## src/rtl/program_loader_pkg.sv

```systemverilog
// Shared definitions for the program loader, its RAM and the CPU top level.
package program_loader_pkg;

  localparam int unsigned RAM_BYTES_DEF   = 16;
  localparam int unsigned ADDR_W_DEF      = 4;
  localparam int unsigned SYNC_STAGES_DEF = 2;
  localparam int unsigned DATA_W          = 8;

  typedef enum logic [2:0] {
    CHECK,
    WAIT_HI,
    WRITE,
    WAIT_LO,
    RUN
  } state_t;

endpackage

```

## src/rtl/sync_edge.sv

```systemverilog
// Multi-stage synchronizer for an asynchronous pin, with a rising-edge flag
// taken from the last synchronized stage.
module sync_edge #(
  parameter int unsigned SYNC_STAGES = 2
) (
  input  logic clk,
  input  logic rst_n,
  input  logic d,
  output logic sync,
  output logic rise_c
);

  logic [SYNC_STAGES-1:0] sync_q;
  logic                   prev_q;

  always_ff @(posedge clk or negedge rst_n) begin
    if (!rst_n) begin
      sync_q <= '0;
      prev_q <= 1'b0;
    end else begin
      sync_q <= {sync_q[SYNC_STAGES-2:0], d};
      prev_q <= sync_q[SYNC_STAGES-1];
    end
  end

  assign sync   = sync_q[SYNC_STAGES-1];
  assign rise_c = sync_q[SYNC_STAGES-1] & ~prev_q;

endmodule

```

## src/rtl/program_loader.sv

```systemverilog
// Loads a program byte-by-byte into CPU RAM over a strobe/ack handshake and
// holds the CPU in reset until the load completes, aborts or is skipped.
module program_loader
  import program_loader_pkg::*;
#(
  parameter int unsigned RAM_BYTES   = RAM_BYTES_DEF,
  parameter int unsigned ADDR_W      = ADDR_W_DEF,
  parameter int unsigned SYNC_STAGES = SYNC_STAGES_DEF
) (
  input  logic              clk,
  input  logic              rst_n,
  input  logic              load_en,
  input  logic              strobe,
  input  logic [DATA_W-1:0] data_in,
  output logic              ram_we,
  output logic [ADDR_W-1:0] ram_addr,
  output logic [DATA_W-1:0] ram_wdata,
  output logic              ack,
  output logic              cpu_hold_n,
  output logic              done
);

  localparam int unsigned       CNT_W     = $clog2(SYNC_STAGES + 1);
  localparam logic [ADDR_W-1:0] LAST_ADDR = ADDR_W'(RAM_BYTES - 1);

  logic strobe_s;
  logic strobe_rise_c;
  logic load_s;
  logic load_rise_unused_c;

  sync_edge #(.SYNC_STAGES(SYNC_STAGES)) u_strobe_sync (
    .clk    (clk),
    .rst_n  (rst_n),
    .d      (strobe),
    .sync   (strobe_s),
    .rise_c (strobe_rise_c)
  );

  sync_edge #(.SYNC_STAGES(SYNC_STAGES)) u_load_sync (
    .clk    (clk),
    .rst_n  (rst_n),
    .d      (load_en),
    .sync   (load_s),
    .rise_c (load_rise_unused_c)
  );

  state_t            state_q, state_d;
  logic [CNT_W-1:0]  cnt_q, cnt_d;
  logic              ram_we_d;
  logic [ADDR_W-1:0] ram_addr_d;
  logic [DATA_W-1:0] ram_wdata_d;
  logic              ack_d;
  logic              cpu_hold_n_d;
  logic              done_d;

  always_ff @(posedge clk or negedge rst_n) begin
    if (!rst_n) begin
      state_q    <= CHECK;
      cnt_q      <= '0;
      ram_we     <= 1'b0;
      ram_addr   <= '0;
      ram_wdata  <= '0;
      ack        <= 1'b0;
      cpu_hold_n <= 1'b0;
      done       <= 1'b0;
    end else begin
      state_q    <= state_d;
      cnt_q      <= cnt_d;
      ram_we     <= ram_we_d;
      ram_addr   <= ram_addr_d;
      ram_wdata  <= ram_wdata_d;
      ack        <= ack_d;
      cpu_hold_n <= cpu_hold_n_d;
      done       <= done_d;
    end
  end

  // Outputs are registered from the next state so they align with state_q.
  always_comb begin
    state_d      = state_q;
    cnt_d        = cnt_q;
    ram_we_d     = 1'b0;
    ram_addr_d   = ram_addr;
    ram_wdata_d  = ram_wdata;
    ack_d        = ack;
    cpu_hold_n_d = 1'b0;
    done_d       = done;

    case (state_q)
      CHECK: begin
        if (cnt_q == CNT_W'(SYNC_STAGES)) begin
          state_d = load_s ? WAIT_HI : RUN;
        end else begin
          cnt_d = cnt_q + CNT_W'(1);
        end
      end
      WAIT_HI: begin
        if (!load_s) begin
          state_d = RUN;
        end else if (strobe_rise_c) begin
          ram_wdata_d = data_in;
          state_d     = WRITE;
        end
      end
      WRITE: begin
        ack_d   = 1'b1;
        state_d = WAIT_LO;
      end
      WAIT_LO: begin
        if (!load_s) begin
          ack_d   = 1'b0;
          state_d = RUN;
        end else if (!strobe_s) begin
          ack_d      = 1'b0;
          ram_addr_d = ram_addr + ADDR_W'(1);
          if (ram_addr == LAST_ADDR) begin
            done_d  = 1'b1;
            state_d = RUN;
          end else begin
            state_d = WAIT_HI;
          end
        end
      end
      RUN: begin
        state_d = RUN;
      end
      default: begin
        state_d = CHECK;
      end
    endcase

    ram_we_d     = (state_d == WRITE);
    cpu_hold_n_d = (state_d == RUN);
  end

endmodule

```

## config.mk

```make
export PLATFORM = ihp-sg13g2
export DESIGN_NAME = program_loader
export DESIGN_NICKNAME = d
export VERILOG_FILES = /design/src/rtl/program_loader_pkg.sv /design/src/rtl/sync_edge.sv /design/src/rtl/program_loader.sv
export SDC_FILE = /design/constraint.sdc
export NUM_CORES = 1
export LEC_CHECK = 0
export ABC_CLOCK_PERIOD_IN_PS = 3000
export BUFFER_PORTS_ARGS = -buffer_cell sg13g2_buf_1
export CORE_AREA = 18 18 81 84
export DETAILED_ROUTE_END_ITERATION = 12
export DIE_AREA = 0 0 99 102
export GPL_TIMING_DRIVEN = 0
export MAX_ROUTING_LAYER = Metal4
export PLACE_DENSITY = 0.79
export SYNTH_ARGS = -nofsm -noshare
export SYNTH_HDL_FRONTEND = slang
export SYNTH_SLANG_ARGS = --single-unit
```

## constraint.sdc

```tcl
create_clock -name clk -period 3 [get_ports clk]
set_clock_uncertainty 0.1 [all_clocks]
set_input_delay 0.45 -clock clk [delete_from_list [all_inputs] [get_ports clk]]
set_output_delay 0.45 -clock clk [all_outputs]
set_load 0.005 [all_outputs]
```

## Yosys cells after proc, flatten, opt, wreduce, memory -nomap -nowiden

Cells that the tools add are included.

| word-level totals | value |
|---|---|
| register bits | 26 |
| output and inout port bits | 16 |
| input bits | 12 |
| word-level logic and storage cells | 44 |

| cells by class | value |
|---|---|
| equality and inequality tests | 9 |
| reductions and logical operators | 7 |
| bitwise operators | 4 |
| add/subtract/negate cells | 2 |
| muxes and demuxes | 11 |

Operators by type and width:

| operator | number |
|---|---|
| $mux 3 | 7 |
| $pmux 3 s5 | 1 |
| $eq 3x2->1 const B | 3 |
| $eq 3x3->1 const B | 2 |
| $reduce_and 3->1 | 2 |
| $add 4x1->4 const B | 1 |
| $eq 4x4->1 const B | 1 |
| $reduce_and 2->1 | 2 |
| $reduce_and 4->1 | 1 |
| $eq 3x1->1 const B | 1 |
| $logic_not 3->1 | 1 |
| $ne 3x3->1 const B | 1 |
| $not 1->1 | 3 |
| $add 2x1->2 const B | 1 |
| $eq 2x2->1 const B | 1 |
| $mux 1 | 2 |
| $pmux 1 s2 | 1 |
| $reduce_bool 2->1 | 1 |
| $and 1x1->1 | 1 |

## Longest topological paths before layout

Gate-level depths: netlist (run 1).

| logic depth | value |
|---|---|
| depth after elaboration | 6 |
| depth in mapped cells | 5 |
| gate-level depth less buffers | 4 |

## By module

A second synthesis (run 1) with hierarchy kept.

| second synthesis, totals | value |
|---|---|
| cells, all modules | 79 |
| area, all modules | 1910.6 sq um |

By module, submodules not included:

| module | instances | area an instance (sq um) | cells each | seq. area each (sq um) |
|---|---|---|---|---|
| program_loader | 1 | 1591.2 | 71 | 979.8 |
| sync_edge | 2 | 159.7 | 4 | 147.0 |

## Worst setup path before layout (run 1)

Ideal clock, no wire load.

| path | value |
|---|---|
| path kind | register to register |
| from | reg state_q[0] |
| to | reg ram_addr[3] |
| path buffers | 0 |
| path slack | 2056 ps |
| arrival | 721 ps |
| required time | 2777 ps |
| period minus slack after synthesis | 944 ps |
| setup time | 123 ps |
| cell stages (with the launch flop) | 5 |
| path through | dfrbpq_1 > nand2_2 > nor3_2 > nand4_1 > xnor2_1 |

| between the ends | value |
|---|---|
| cells in the longest elaborated chain, start to end | 2 |

Ends and longest elaborated chain:

| element | line | source |
|---|---|---|
| start, declared | program_loader.sv:47 | `state_t state_q, state_d;` |
| start signal, assigned | program_loader.sv:67 | `state_q <= state_d;` |
| $eq 3x2->1 | program_loader.sv:89 | `case (state_q)` |
| $reduce_and 3->1 (no line) | -- |  |
| end signal, assigned | program_loader.sv:70 | `ram_addr <= ram_addr_d;` |
| end, declared | program_loader.sv:16 | `output logic [ADDR_W-1:0] ram_addr,` |

Every way passes these cells.
A chain may end at the register's enable or synchronous reset.

## Worst setup path in the final report (run 1)

| path | value |
|---|---|
| from | reg state_q[0] |
| to | reg ram_wdata[7] |

| between the ends | value |
|---|---|
| cells in the longest elaborated chain, start to end | 2 |

Ends and longest elaborated chain:

| element | line | source |
|---|---|---|
| $eq 3x1->1 | program_loader.sv:89 |  |
| $reduce_and 3->1 (no line) | -- |  |
| end signal, assigned | program_loader.sv:71 | `ram_wdata <= ram_wdata_d;` |
| end, declared | program_loader.sv:17 | `output logic [DATA_W-1:0] ram_wdata,` |

Every way passes these cells.

==> results by group, run 1 <==
Status
  – Status: complete, no violations

Drt
  – DR pass1 iterations: 4
  – Vias/cell: 6.11
  – Drt drc: 0
  – DR iter-0 viols: 76
  – Final WL: 2980 um
  – Routed Antenna Nets: 0
  – DR WL/cell: 24.9 um
  – Via count: 733

Global routing
  – Total gr overflow: 0
  – Initial antenna violation count: 0
  – All-Layer GR Usage: 6.21%
  – Vias in the first global route: 744
  – First-pass GRT wire length: 4910 um
  – Largest net degree at the start of global routing: 9

Worst setup path
  – WP data required: 2980 ps
  – CP delay by family, top: buffers and inverters
  – WP depth: 6
  – Buf/Inv on CP: 3
  – Critical Path AT: 1230 ps
  – Crit path largest cell delay: 310 ps
  – CP max stage cell: dfrbpq_1
  – Critical path type: reg2reg
  – CP Capture Type: register
  – Worst r2r path cells: 6
  – Worst setup SP type: register
  – CP Max Fanout: 8
  – CP Cell Sequence: inv_4 -> nor2_2 -> nand4_1 -> buf_4 -> buf_1 -> mux2_1

Synth
  – Syn Area/Cell: 23.3 um2
  – Syn Std Cell Area: 1840 um2
  – Mux cell area share after synthesis: 7.88%
  – Yosys top cell area share: 66.5%
  – Synth Register Bits: 25
  – List of most frequent post-synthesis cells: dfrbpq_1, mux2_1, inv_1, o21ai_1, nand4_1
  – Post-synthesis simple-gate area fraction: 14.4%
  – Synth area leader: dfrbpq_1
  – Syn Nets: 91
  – Warnings, synthesis: 1
  – Top-count cell post-synth: dfrbpq_1
  – Most used DFF post-synth: dfrbpq_1
  – Cell variety after synth: 26
  – Xor/xnor share of the synthesized area: 3.94%
  – Leading post-synthesis cells by cell area: dfrbpq_1, mux2_1, o21ai_1, nand4_1, xnor2_1
  – Compound-Gate Fraction of Synth Area: 4.43%
  – Seq/Total Area, Yosys: 66.5%
  – Largest family of logic cells by synthesized area: simple AND/OR/NAND/NOR gates
  – Post-Synthesis Cells: 79

Timing
  – Slew headroom: 89.2%
  – RSZ-0062 raised after global routing: false
  – Final setup viols: 0
  – Hold Vio Cnt, Final: 0
  – Final Cycle Share: 41.7%
  – Slew Limit Fails: 0
  – Max Clk Rate: 0.799 GHz
  – Max-fanout violation count: 0
  – Minimum clock period: 1250 ps
  – Worst Slack Setup Final: 1750 ps
  – Worst slew pin tran: 271 ps
  – Post-Route Setup TNS: 0 ps

Floorplanning
  – Core footprint: 4010 um2
  – # rows: 17
  – IO Pins: 28
  – Die extent in x: 99 um
  – Die Ht: 102 um
  – Starting Density: 45.9%
  – Inserted tap cell count: 0
  – DIE AREA: 10100 um2

Layout
  – Layout Cells excl Fill: 120
  – Area of the multi-input gates: 564 um2
  – Area Overhead vs Synth: 16.4%
  – Nets: 131
  – # fillers: 222
  – Antenna diodes: 0
  – Share of cells above drive strength 1: 10.0%
  – FF+latch area: 1220 um2

Power
  – Pwr dens: 277 nW/um2
  – Register share of total power: 78.2%
  – Leakage Power: 0.126 uW
  – Clk pwr share: 17.3%
  – Int Power: 508 uW
  – Sw power: 84.5 uW
  – Worst VDD drop: 1.61 mV
  – Net Sw Frac: 14.3%
  – Comb pwr share: 4.4%

Worst hold path
  – Tightest Hold Check Type: reg2reg
  – Hold Path Stages: 0

CTS
  – CTS sink cnt: 25
  – Hold_buf cts: 0
  – Clk pin slew, worst setup/hold paths: 70 ps
  – H-tree depth: 2
  – Postcts setup bufs: 0
  – Cts bufs inserted: 5
  – Clock Tree Buf Depth: 2
  – Clock root cell: buf_2
  – Skew-Pair Late Insertion Delay: 200 ps
  – TritonCTS clock tree: done
  – Resize count post-CTS: 0

Placement
  – Post-DP HPWL: 2370 um
  – Placed Instances: 112
  – Number of port buffers: 27
  – GP Congestion: 0.670
  – Placement Setup Slack: 1780 ps

Run
  – Max-cap violations: 0
metal layers:
layer	vias up	global-route usage, %	wire, um
Metal3	27	6.91	1320
Metal5	-	-	0
Metal4	0	0	101
Metal2	334	11.5	1560
Metal1	372	-	-
state kept, by name, summed over array words and instances (netlist names):
register / count
ram_wdata: 8
u_load_sync.sync_q: 2
done: 1
u_strobe_sync.prev_q: 1
cnt_q: 2
cpu_hold_n: 1
ack: 1
ram_we: 1
u_strobe_sync.sync_q: 2
state_q: 2
ram_addr: 4
worst paths after layout:
kind	start	endpoint	slack [ps]
setup / recovery	state_q[0]	ram_wdata[7]	1750
hold / removal	u_strobe_sync.sync_q[0]	u_strobe_sync.sync_q[1]	100
setup reg to reg	state_q[0]	ram_wdata[7]	1750
hold reg to reg	u_strobe_sync.sync_q[0]	u_strobe_sync.sync_q[1]	100
max in group asynchronous	rst_n	done	2110
min in group asynchronous	rst_n	state_q[0]	590
power by group through the flow:
stage               Sequential [uW]  Combinational (uW)  Clock, uW
floorplan                       471                8.35          0
global placement                471                24.3          0
detailed placement              472                27.3          0
CTS                             464                27.2        108
global route                    464                29.4        120
finish                          464                26.3        103
logic make-up (layout without fill, tap and decap cells):
kind of cell	after synthesis	count (layout)
muxes	8	8
buffers and inverters	7	48
DFF	25	25
xor gates and xnor gates	5	5
AOI/OAI and AO/OA	8	8
and+or+nand+nor	26	26
cell usage in the layout, fill, tap and decap left out, types with 2 or more instances in the layout:
| cell type | netlist | routed |
|---|---|---|
| dfrbpq_1 | 25 | 25 |
| nand2b_1 | 2 | 2 |
| nor3_1 | 3 | 3 |
| mux2_1 | 8 | 8 |
| nand2_1 | 3 | 3 |
| buf_1 | 0 | 33 |
| xnor2_1 | 3 | 3 |
| xor2_1 | 2 | 2 |
| nand4_1 | 4 | 4 |
| nor2_1 | 3 | 3 |
| inv_1 | 5 | 8 |
| nand3_1 | 2 | 2 |
| buf_2 | 0 | 5 |
| o21ai_1 | 5 | 5 |
cell type report:
class / instances / area share (%)
Sequential cell: 25 / 57.2
Timing Repair Buffer: 33 / 11.2
Clock inverter: 3 / 0.762
Clock buffer: 5 / 2.12
Multi-Input combinational cell: 47 / 26.3
Buffer: 1 / 0.677
Inverter: 6 / 1.78
metrics by stage:
step | hold slack (ps) | util (%) | instance area (um2) | power, uW
2_1_floorplan | 83.6 | - | 1840 | 480
3_3_place_gp | 85.2 | 50.8 | 2040 | 495
3_5_place_dp | 84.2 | 51.9 | 2080 | 499
4_1_cts | 104 | 53.4 | 2140 | 598
5_1_grt | 107 | 53.4 | 2140 | 613
6_report | 103 | 53.4 | 2140 | 593
Note: power is estimated with default switching activity, not from simulation.
==> run 2: changes to the inputs <==
--- a/config.mk
+++ b/config.mk
@@ -5,7 +5,7 @@
 export SDC_FILE = /design/constraint.sdc
 export NUM_CORES = 1
 export LEC_CHECK = 0
-export ABC_CLOCK_PERIOD_IN_PS = 3000
+export ABC_CLOCK_PERIOD_IN_PS = 1260
 export BUFFER_PORTS_ARGS = -buffer_cell sg13g2_buf_1
 export CORE_AREA = 18 18 81 84
 export DETAILED_ROUTE_END_ITERATION = 12
==> constraint.sdc (replaced) <==
create_clock -name clk -period 1.26 [get_ports clk]
set_clock_uncertainty 0.1 [all_clocks]
set_input_delay 0.189 -clock clk [delete_from_list [all_inputs] [get_ports clk]]
set_output_delay 0.189 -clock clk [all_outputs]
set_load 0.005 [all_outputs]
==> results by group, run 2 (synthesis gave the netlist of run 1 again) <==
Global routing
  – Metal2 usage: 11.7%
  – Grt Metal3 use: 6.99%
  – Vias in the first global route: 755
  – Initial antenna violation count: 0
  – Total gr overflow: 0
  – Busiest grt layer: Metal2
  – Largest net degree at the start of global routing: 9
  – First-pass GRT wire length: 4980 um
  – All-Layer GR Usage: 6.28%
  – GRT Metal4 Usage: 0%

Worst setup path
  – Reg-to-reg startpoint: state_q[0]
  – Worst R2R End: ram_wdata[7]
  – CP Max Fanout: 8
  – R2R setup slack: 130 ps
  – Worst setup SP type: register
  – WP data required: 1240 ps
  – Critical Path AT: 1110 ps
  – Worst r2r path cells: 6
  – Critical path type: reg2reg
  – CP Capture Type: register

Power
  – Pwr dens: 650 nW/um2
  – Leakage Power: 0.125 uW
  – Clk pwr share: 17.4%
  – Sw power: 203 uW
  – Register share of total power: 78.0%
  – Net Sw Frac: 14.4%
  – Worst VDD drop: 4.08 mV
  – Int Power: 1210 uW
  – Comb pwr share: 4.7%

Worst hold path
  – Tightest Hold Check Type: in2reg
  – Hold Path Stages: 2
  – WHS Endpoint: ram_wdata[5]
  – Hold path start: data_in[5]

Layout
  – Top reg by flops: ram_wdata
  – Finished Cell Area: 2180 um2
  – Antenna diodes: 0
  – Commonest non-fill, non-tap cells in the layout: buf_1, dfrbpq_1, inv_1, mux2_1, buf_2
  – Nets: 133
  – Post-layout util: 54.3%
  – Share of cells above drive strength 1: 11.5%
  – # fillers: 216
  – FF+latch area: 1230 um2
  – Max FFs per register: 8
  – Top flop regs: ram_wdata (8), ram_addr (4)
  – Layout Cells excl Fill: 122
  – Area of the multi-input gates: 564 um2
  – Commonest non-fill, non-tap cell in the layout: buf_1
  – Area Overhead vs Synth: 18.3%

Drt
  – DR pass1 iterations: 4
  – Final WL: 2990 um
  – WL Metal3: 1330 um
  – Metal4 routed WL: 150 um
  – Routed Antenna Nets: 0
  – Drt drc: 0
  – Via count: 734
  – DRT Metal2 WL: 1520 um
  – DR iter-0 viols: 63
  – Vias/cell: 6.02
  – DR WL/cell: 24.5 um

Timing
  – Post-Route Setup TNS: 0 ps
  – Max Clk Rate: 0.886 GHz
  – Slew Limit Fails: 0
  – Slew headroom: 89.8%
  – Final setup viols: 0
  – Max-fanout violation count: 0
  – RSZ-0062 raised after global routing: false
  – Worst slew pin tran: 256 ps
  – Final Cycle Share: 89.5%
  – Hold Vio Cnt, Final: 0
  – Minimum clock period: 1130 ps
  – WHS: 73.3 ps

CTS
  – Clk pin slew, worst setup/hold paths: 70 ps
  – Clock root cell: buf_2
  – Skew-Pair Late Insertion Delay: 200 ps
  – CTS sink cnt: 25
  – Clock Tree Buf Depth: 2
  – TritonCTS clock tree: done
  – H-tree depth: 2
  – Postcts setup bufs: 0
  – Cts bufs inserted: 5

Placement
  – GP Congestion: 0.670
  – Number of port buffers: 27
  – Placed Instances: 112
  – Post-DP HPWL: 2370 um
  – DP Area: 2080 um2

Floorplanning
  – IO Pins: 28
  – Starting Density: 45.9%
  – Core footprint: 4010 um2
  – Die extent in x: 99 um
  – # rows: 17
  – DIE AREA: 10100 um2
  – Die Ht: 102 um
  – Inserted tap cell count: 0

Status
  – Status: complete, no violations

Run
  – Max-cap violations: 0
## run 2: cell types whose count changed in the layout (fill, tap and decap cells not counted), sizes merged
cell,delta
dlygate4sd3,+2
## run 2: critical path: stages (launching register included)
cell	delay, ps
dfrbpq_2	260
inv_4	50
nor2_2	70
nand4_1	130
buf_4	110
buf_2	130
mux2_1	160
## run 2: worst max-delay path by stage
stage,endpoint,cells after the start,start
floorplan,ram_addr[3],4,state_q[0]
global placement,ram_addr[3],1,rst_n
detailed placement,ram_wdata[7],6,state_q[0]
CTS,ram_wdata[6],6,state_q[0]
global route,ram_wdata[7],6,state_q[0]
finish,ram_wdata[7],6,state_q[0]
## run 2: area by class of cell
cell class	count	area share [%]
Clock inverter	3	0.749
Sequential cell	25	56.3
Timing Repair Buffer	35	12.6
Buffer	1	0.666
Clock buffer	5	2.08
Multi-Input combinational cell	47	25.9
Inverter	6	1.75
## run 2: timing repair
item                                    in CTS  in global routing
endpoints found under the hold margin        2                  0
resized for setup                            0                  2
hold buffers                                 2                  0
endpoints found under the setup margin       0                  7
## run 2: per-layer routing
layer   share of wire (%)  vias to the layer above
Metal1                  -                      377
Metal2                 51                      326
Metal3                 44                       31
Metal4                5.0                        0
Metal5                  0                        -
## run 2: metrics by stage
step | setup slack (ps) | power [uW]
after floorplan | 316 | 1140
after global routing | 59.4 | 1460
after CTS | 14.5 | 1430
after detailed placement | 36.4 | 1190
after global placement | 180 | 1180
final | 132 | 1420
## run 2: power by group through the flow
stage                     Sequential (uW)  Combinational [uW]  Clock, uW
after floorplan                      1120                19.9          0
after global placement               1120                57.8          0
after detailed placement             1120                64.9          0
after CTS                            1100                68.4        256
after global routing                 1100                73.9        286
final                                1100                66.3        246
==> run 3: changes to the inputs <==
--- a/config.mk
+++ b/config.mk
@@ -5,11 +5,11 @@
 export SDC_FILE = /design/constraint.sdc
 export NUM_CORES = 1
 export LEC_CHECK = 0
-export ABC_CLOCK_PERIOD_IN_PS = 1260
+export ABC_CLOCK_PERIOD_IN_PS = 1100
 export BUFFER_PORTS_ARGS = -buffer_cell sg13g2_buf_1
-export CORE_AREA = 18 18 81 84
+export CORE_AREA = 30 30 93 96
 export DETAILED_ROUTE_END_ITERATION = 12
-export DIE_AREA = 0 0 99 102
+export DIE_AREA = 0 0 123 126
 export GPL_TIMING_DRIVEN = 0
 export MAX_ROUTING_LAYER = Metal4
 export PLACE_DENSITY = 0.79
==> constraint.sdc (replaced) <==
create_clock -name clk -period 1.1 [get_ports clk]
set_clock_uncertainty 0.1 [all_clocks]
set_input_delay 0.165 -clock clk [delete_from_list [all_inputs] [get_ports clk]]
set_output_delay 0.165 -clock clk [all_outputs]
set_load 0.005 [all_outputs]
==> results by group, run 3 (synthesis gave the netlist of run 1 again) <==
Drt
  – DR WL/cell: 27.5 um
  – DR pass1 iterations: 4
  – Routed Antenna Nets: 0
  – Via count: 711
  – Drt drc: 0
  – Vias/cell: 5.78
  – DR iter-0 viols: 27
  – Final WL: 3380 um

CTS
  – TritonCTS clock tree: done
  – Clk pin slew, worst setup/hold paths: 70 ps
  – Clock Tree Buf Depth: 2
  – CTS sink cnt: 25
  – Clock root cell: buf_2
  – H-tree depth: 2
  – Skew-Pair Late Insertion Delay: 200 ps
  – Cts bufs inserted: 5

Placement
  – Number of port buffers: 27
  – Placed Instances: 112
  – Placement Setup Slack: -137 ps
  – Post-DP HPWL: 2760 um
  – GP Congestion: 0.673

Layout
  – Top reg by flops: ram_wdata
  – Antenna diodes: 0
  – Layout Cells excl Fill: 123
  – Max FFs per register: 8
  – Share of cells above drive strength 1: 14.6%
  – Commonest non-fill, non-tap cells in the layout: buf_1, dfrbpq_1, inv_1, mux2_1, buf_2
  – Commonest non-fill, non-tap cell in the layout: buf_1
  – # fillers: 214
  – Area Overhead vs Synth: 19.4%
  – Nets: 134
  – Top flop regs: ram_wdata (8), ram_addr (4)

Global routing
  – All-Layer GR Usage: 4.28%
  – First-pass GRT wire length: 5120 um
  – Vias in the first global route: 754
  – Total gr overflow: 0
  – Largest net degree at the start of global routing: 9
  – Initial antenna violation count: 0

Power
  – Comb pwr share: 4.8%
  – Worst VDD drop: 3.76 mV
  – Clk pwr share: 17.1%
  – Sw power: 231 uW
  – Net Sw Frac: 14.2%
  – Int Power: 1390 uW
  – Leakage Power: 0.126 uW
  – Register share of total power: 78.1%
  – Pwr dens: 738 nW/um2
  – Pwr Total: 1620 uW

Worst setup path
  – Worst setup SP type: register
  – CP delay by family, top: simple AND/OR/NAND/NOR gates
  – CP Cell Sequence: nor2b_2 -> nand4_1 -> buf_4 -> buf_4 -> mux2_1
  – Crit path largest cell delay: 220 ps
  – Buf/Inv on CP: 2
  – Critical path type: reg2reg
  – WP data required: 1080 ps
  – CP max stage cell: dfrbpq_2
  – CP Capture Type: register
  – CP Max Fanout: 8
  – Most frequent CP cell: buf_4
  – Critical Path AT: 1040 ps

Status
  – Status: complete, no violations

Floorplanning
  – DIE AREA: 15500 um2
  – Die Ht: 126 um
  – Inserted tap cell count: 0
  – Starting Density: 45.9%
  – # rows: 17
  – IO Pins: 28
  – Core footprint: 4010 um2
  – Die extent in x: 123 um

Timing
  – RSZ-0062 raised after global routing: false
  – Max-fanout violation count: 0
  – Hold Vio Cnt, Final: 0
  – Max Clk Rate: 0.945 GHz
  – Post-Route Setup TNS: 0 ps
  – Minimum clock period: 1060 ps
  – Slew Limit Fails: 0
  – Worst Slack Setup Final: 41.3 ps
  – Final setup viols: 0
  – Final Cycle Share: 96.2%
  – Slew headroom: 90.2%
  – Worst slew pin tran: 245 ps

Worst hold path
  – Tightest Hold Check Type: in2reg

Run
  – Max-cap violations: 0
[run 3: changes by cell type in the layout (fill, tap and decap cells not counted)]
cell / change
buf_4: +1
dfrbpq_2: +3
dfrbpq_1: -3
[run 3: metrics by stage]
stage	area [um2]	utilization [%]	hold WS, ps
after CTS	2190	54.7	43.0
after global placement	2040	50.8	85.4
final	2200	54.8	48.9
after detailed placement	2080	51.9	84.2
after global routing	2200	54.8	25.4
after floorplan	1840	-	83.6
[run 3: cell type report]
cell class / instances / area (um2) / area share (%)
plain buffers: 1 / 14.5 / 0.660
clock buffers: 5 / 45.4 / 2.06
clock inverters: 3 / 16.3 / 0.743
inverters: 6 / 38.1 / 1.73
multi-input cells: 47 / 564 / 25.7
flip-flops and latches: 25 / 1230 / 56.0
repair buffers: 36 / 288 / 13.1
[run 3: power by group through the flow]
stage / sequential, uW / combinational [uW] / clock [uW]
after floorplan: 1290 / 22.8 / 0
after global placement: 1290 / 69.2 / 0
after detailed placement: 1290 / 77.0 / 0
after CTS: 1270 / 80.6 / 287
after global routing: 1270 / 87.0 / 314
final: 1270 / 78.0 / 278
[run 3: final timing paths]
path	start	to	slack [ps]	cells past startpoint
setup / recovery	u_strobe_sync.sync_q[1]	ram_wdata[6]	40	5
hold / removal	data_in[3]	ram_wdata[3]	50	2
setup reg to reg	u_strobe_sync.sync_q[1]	ram_wdata[6]	40	5
hold reg to reg	u_strobe_sync.sync_q[0]	u_strobe_sync.sync_q[1]	100	0
max in group asynchronous	rst_n	ram_wdata[6]	470	3
min in group asynchronous	rst_n	state_q[0]	310	3
[run 3: routing by layer]
metal	vias up	global-route usage, %	part of all wire (%)	wire length (um)
Metal1	377	-	-	-
Metal2	318	7.53	53	1790
Metal3	16	5.00	45	1520
Metal4	0	0.0896	2.2	73
Metal5	-	-	0	0
[run 3: what timing repair did]
action / 4_1_cts / 5_1_grt
hold buffers: 2 / 0
resized for setup: 5 / 1
setup buffers: 1 / 0
endpoints found under the setup margin: 8 / 8
pin swaps: 0 / 2
endpoints found under the hold margin: 2 / 0
[run 3: worst reg2reg max path, stage by stage (launching register included)]
cell	delay (ps)
dfrbpq_2	220
nor2b_2	120
nand4_1	140
buf_4	110
buf_4	100
mux2_1	150
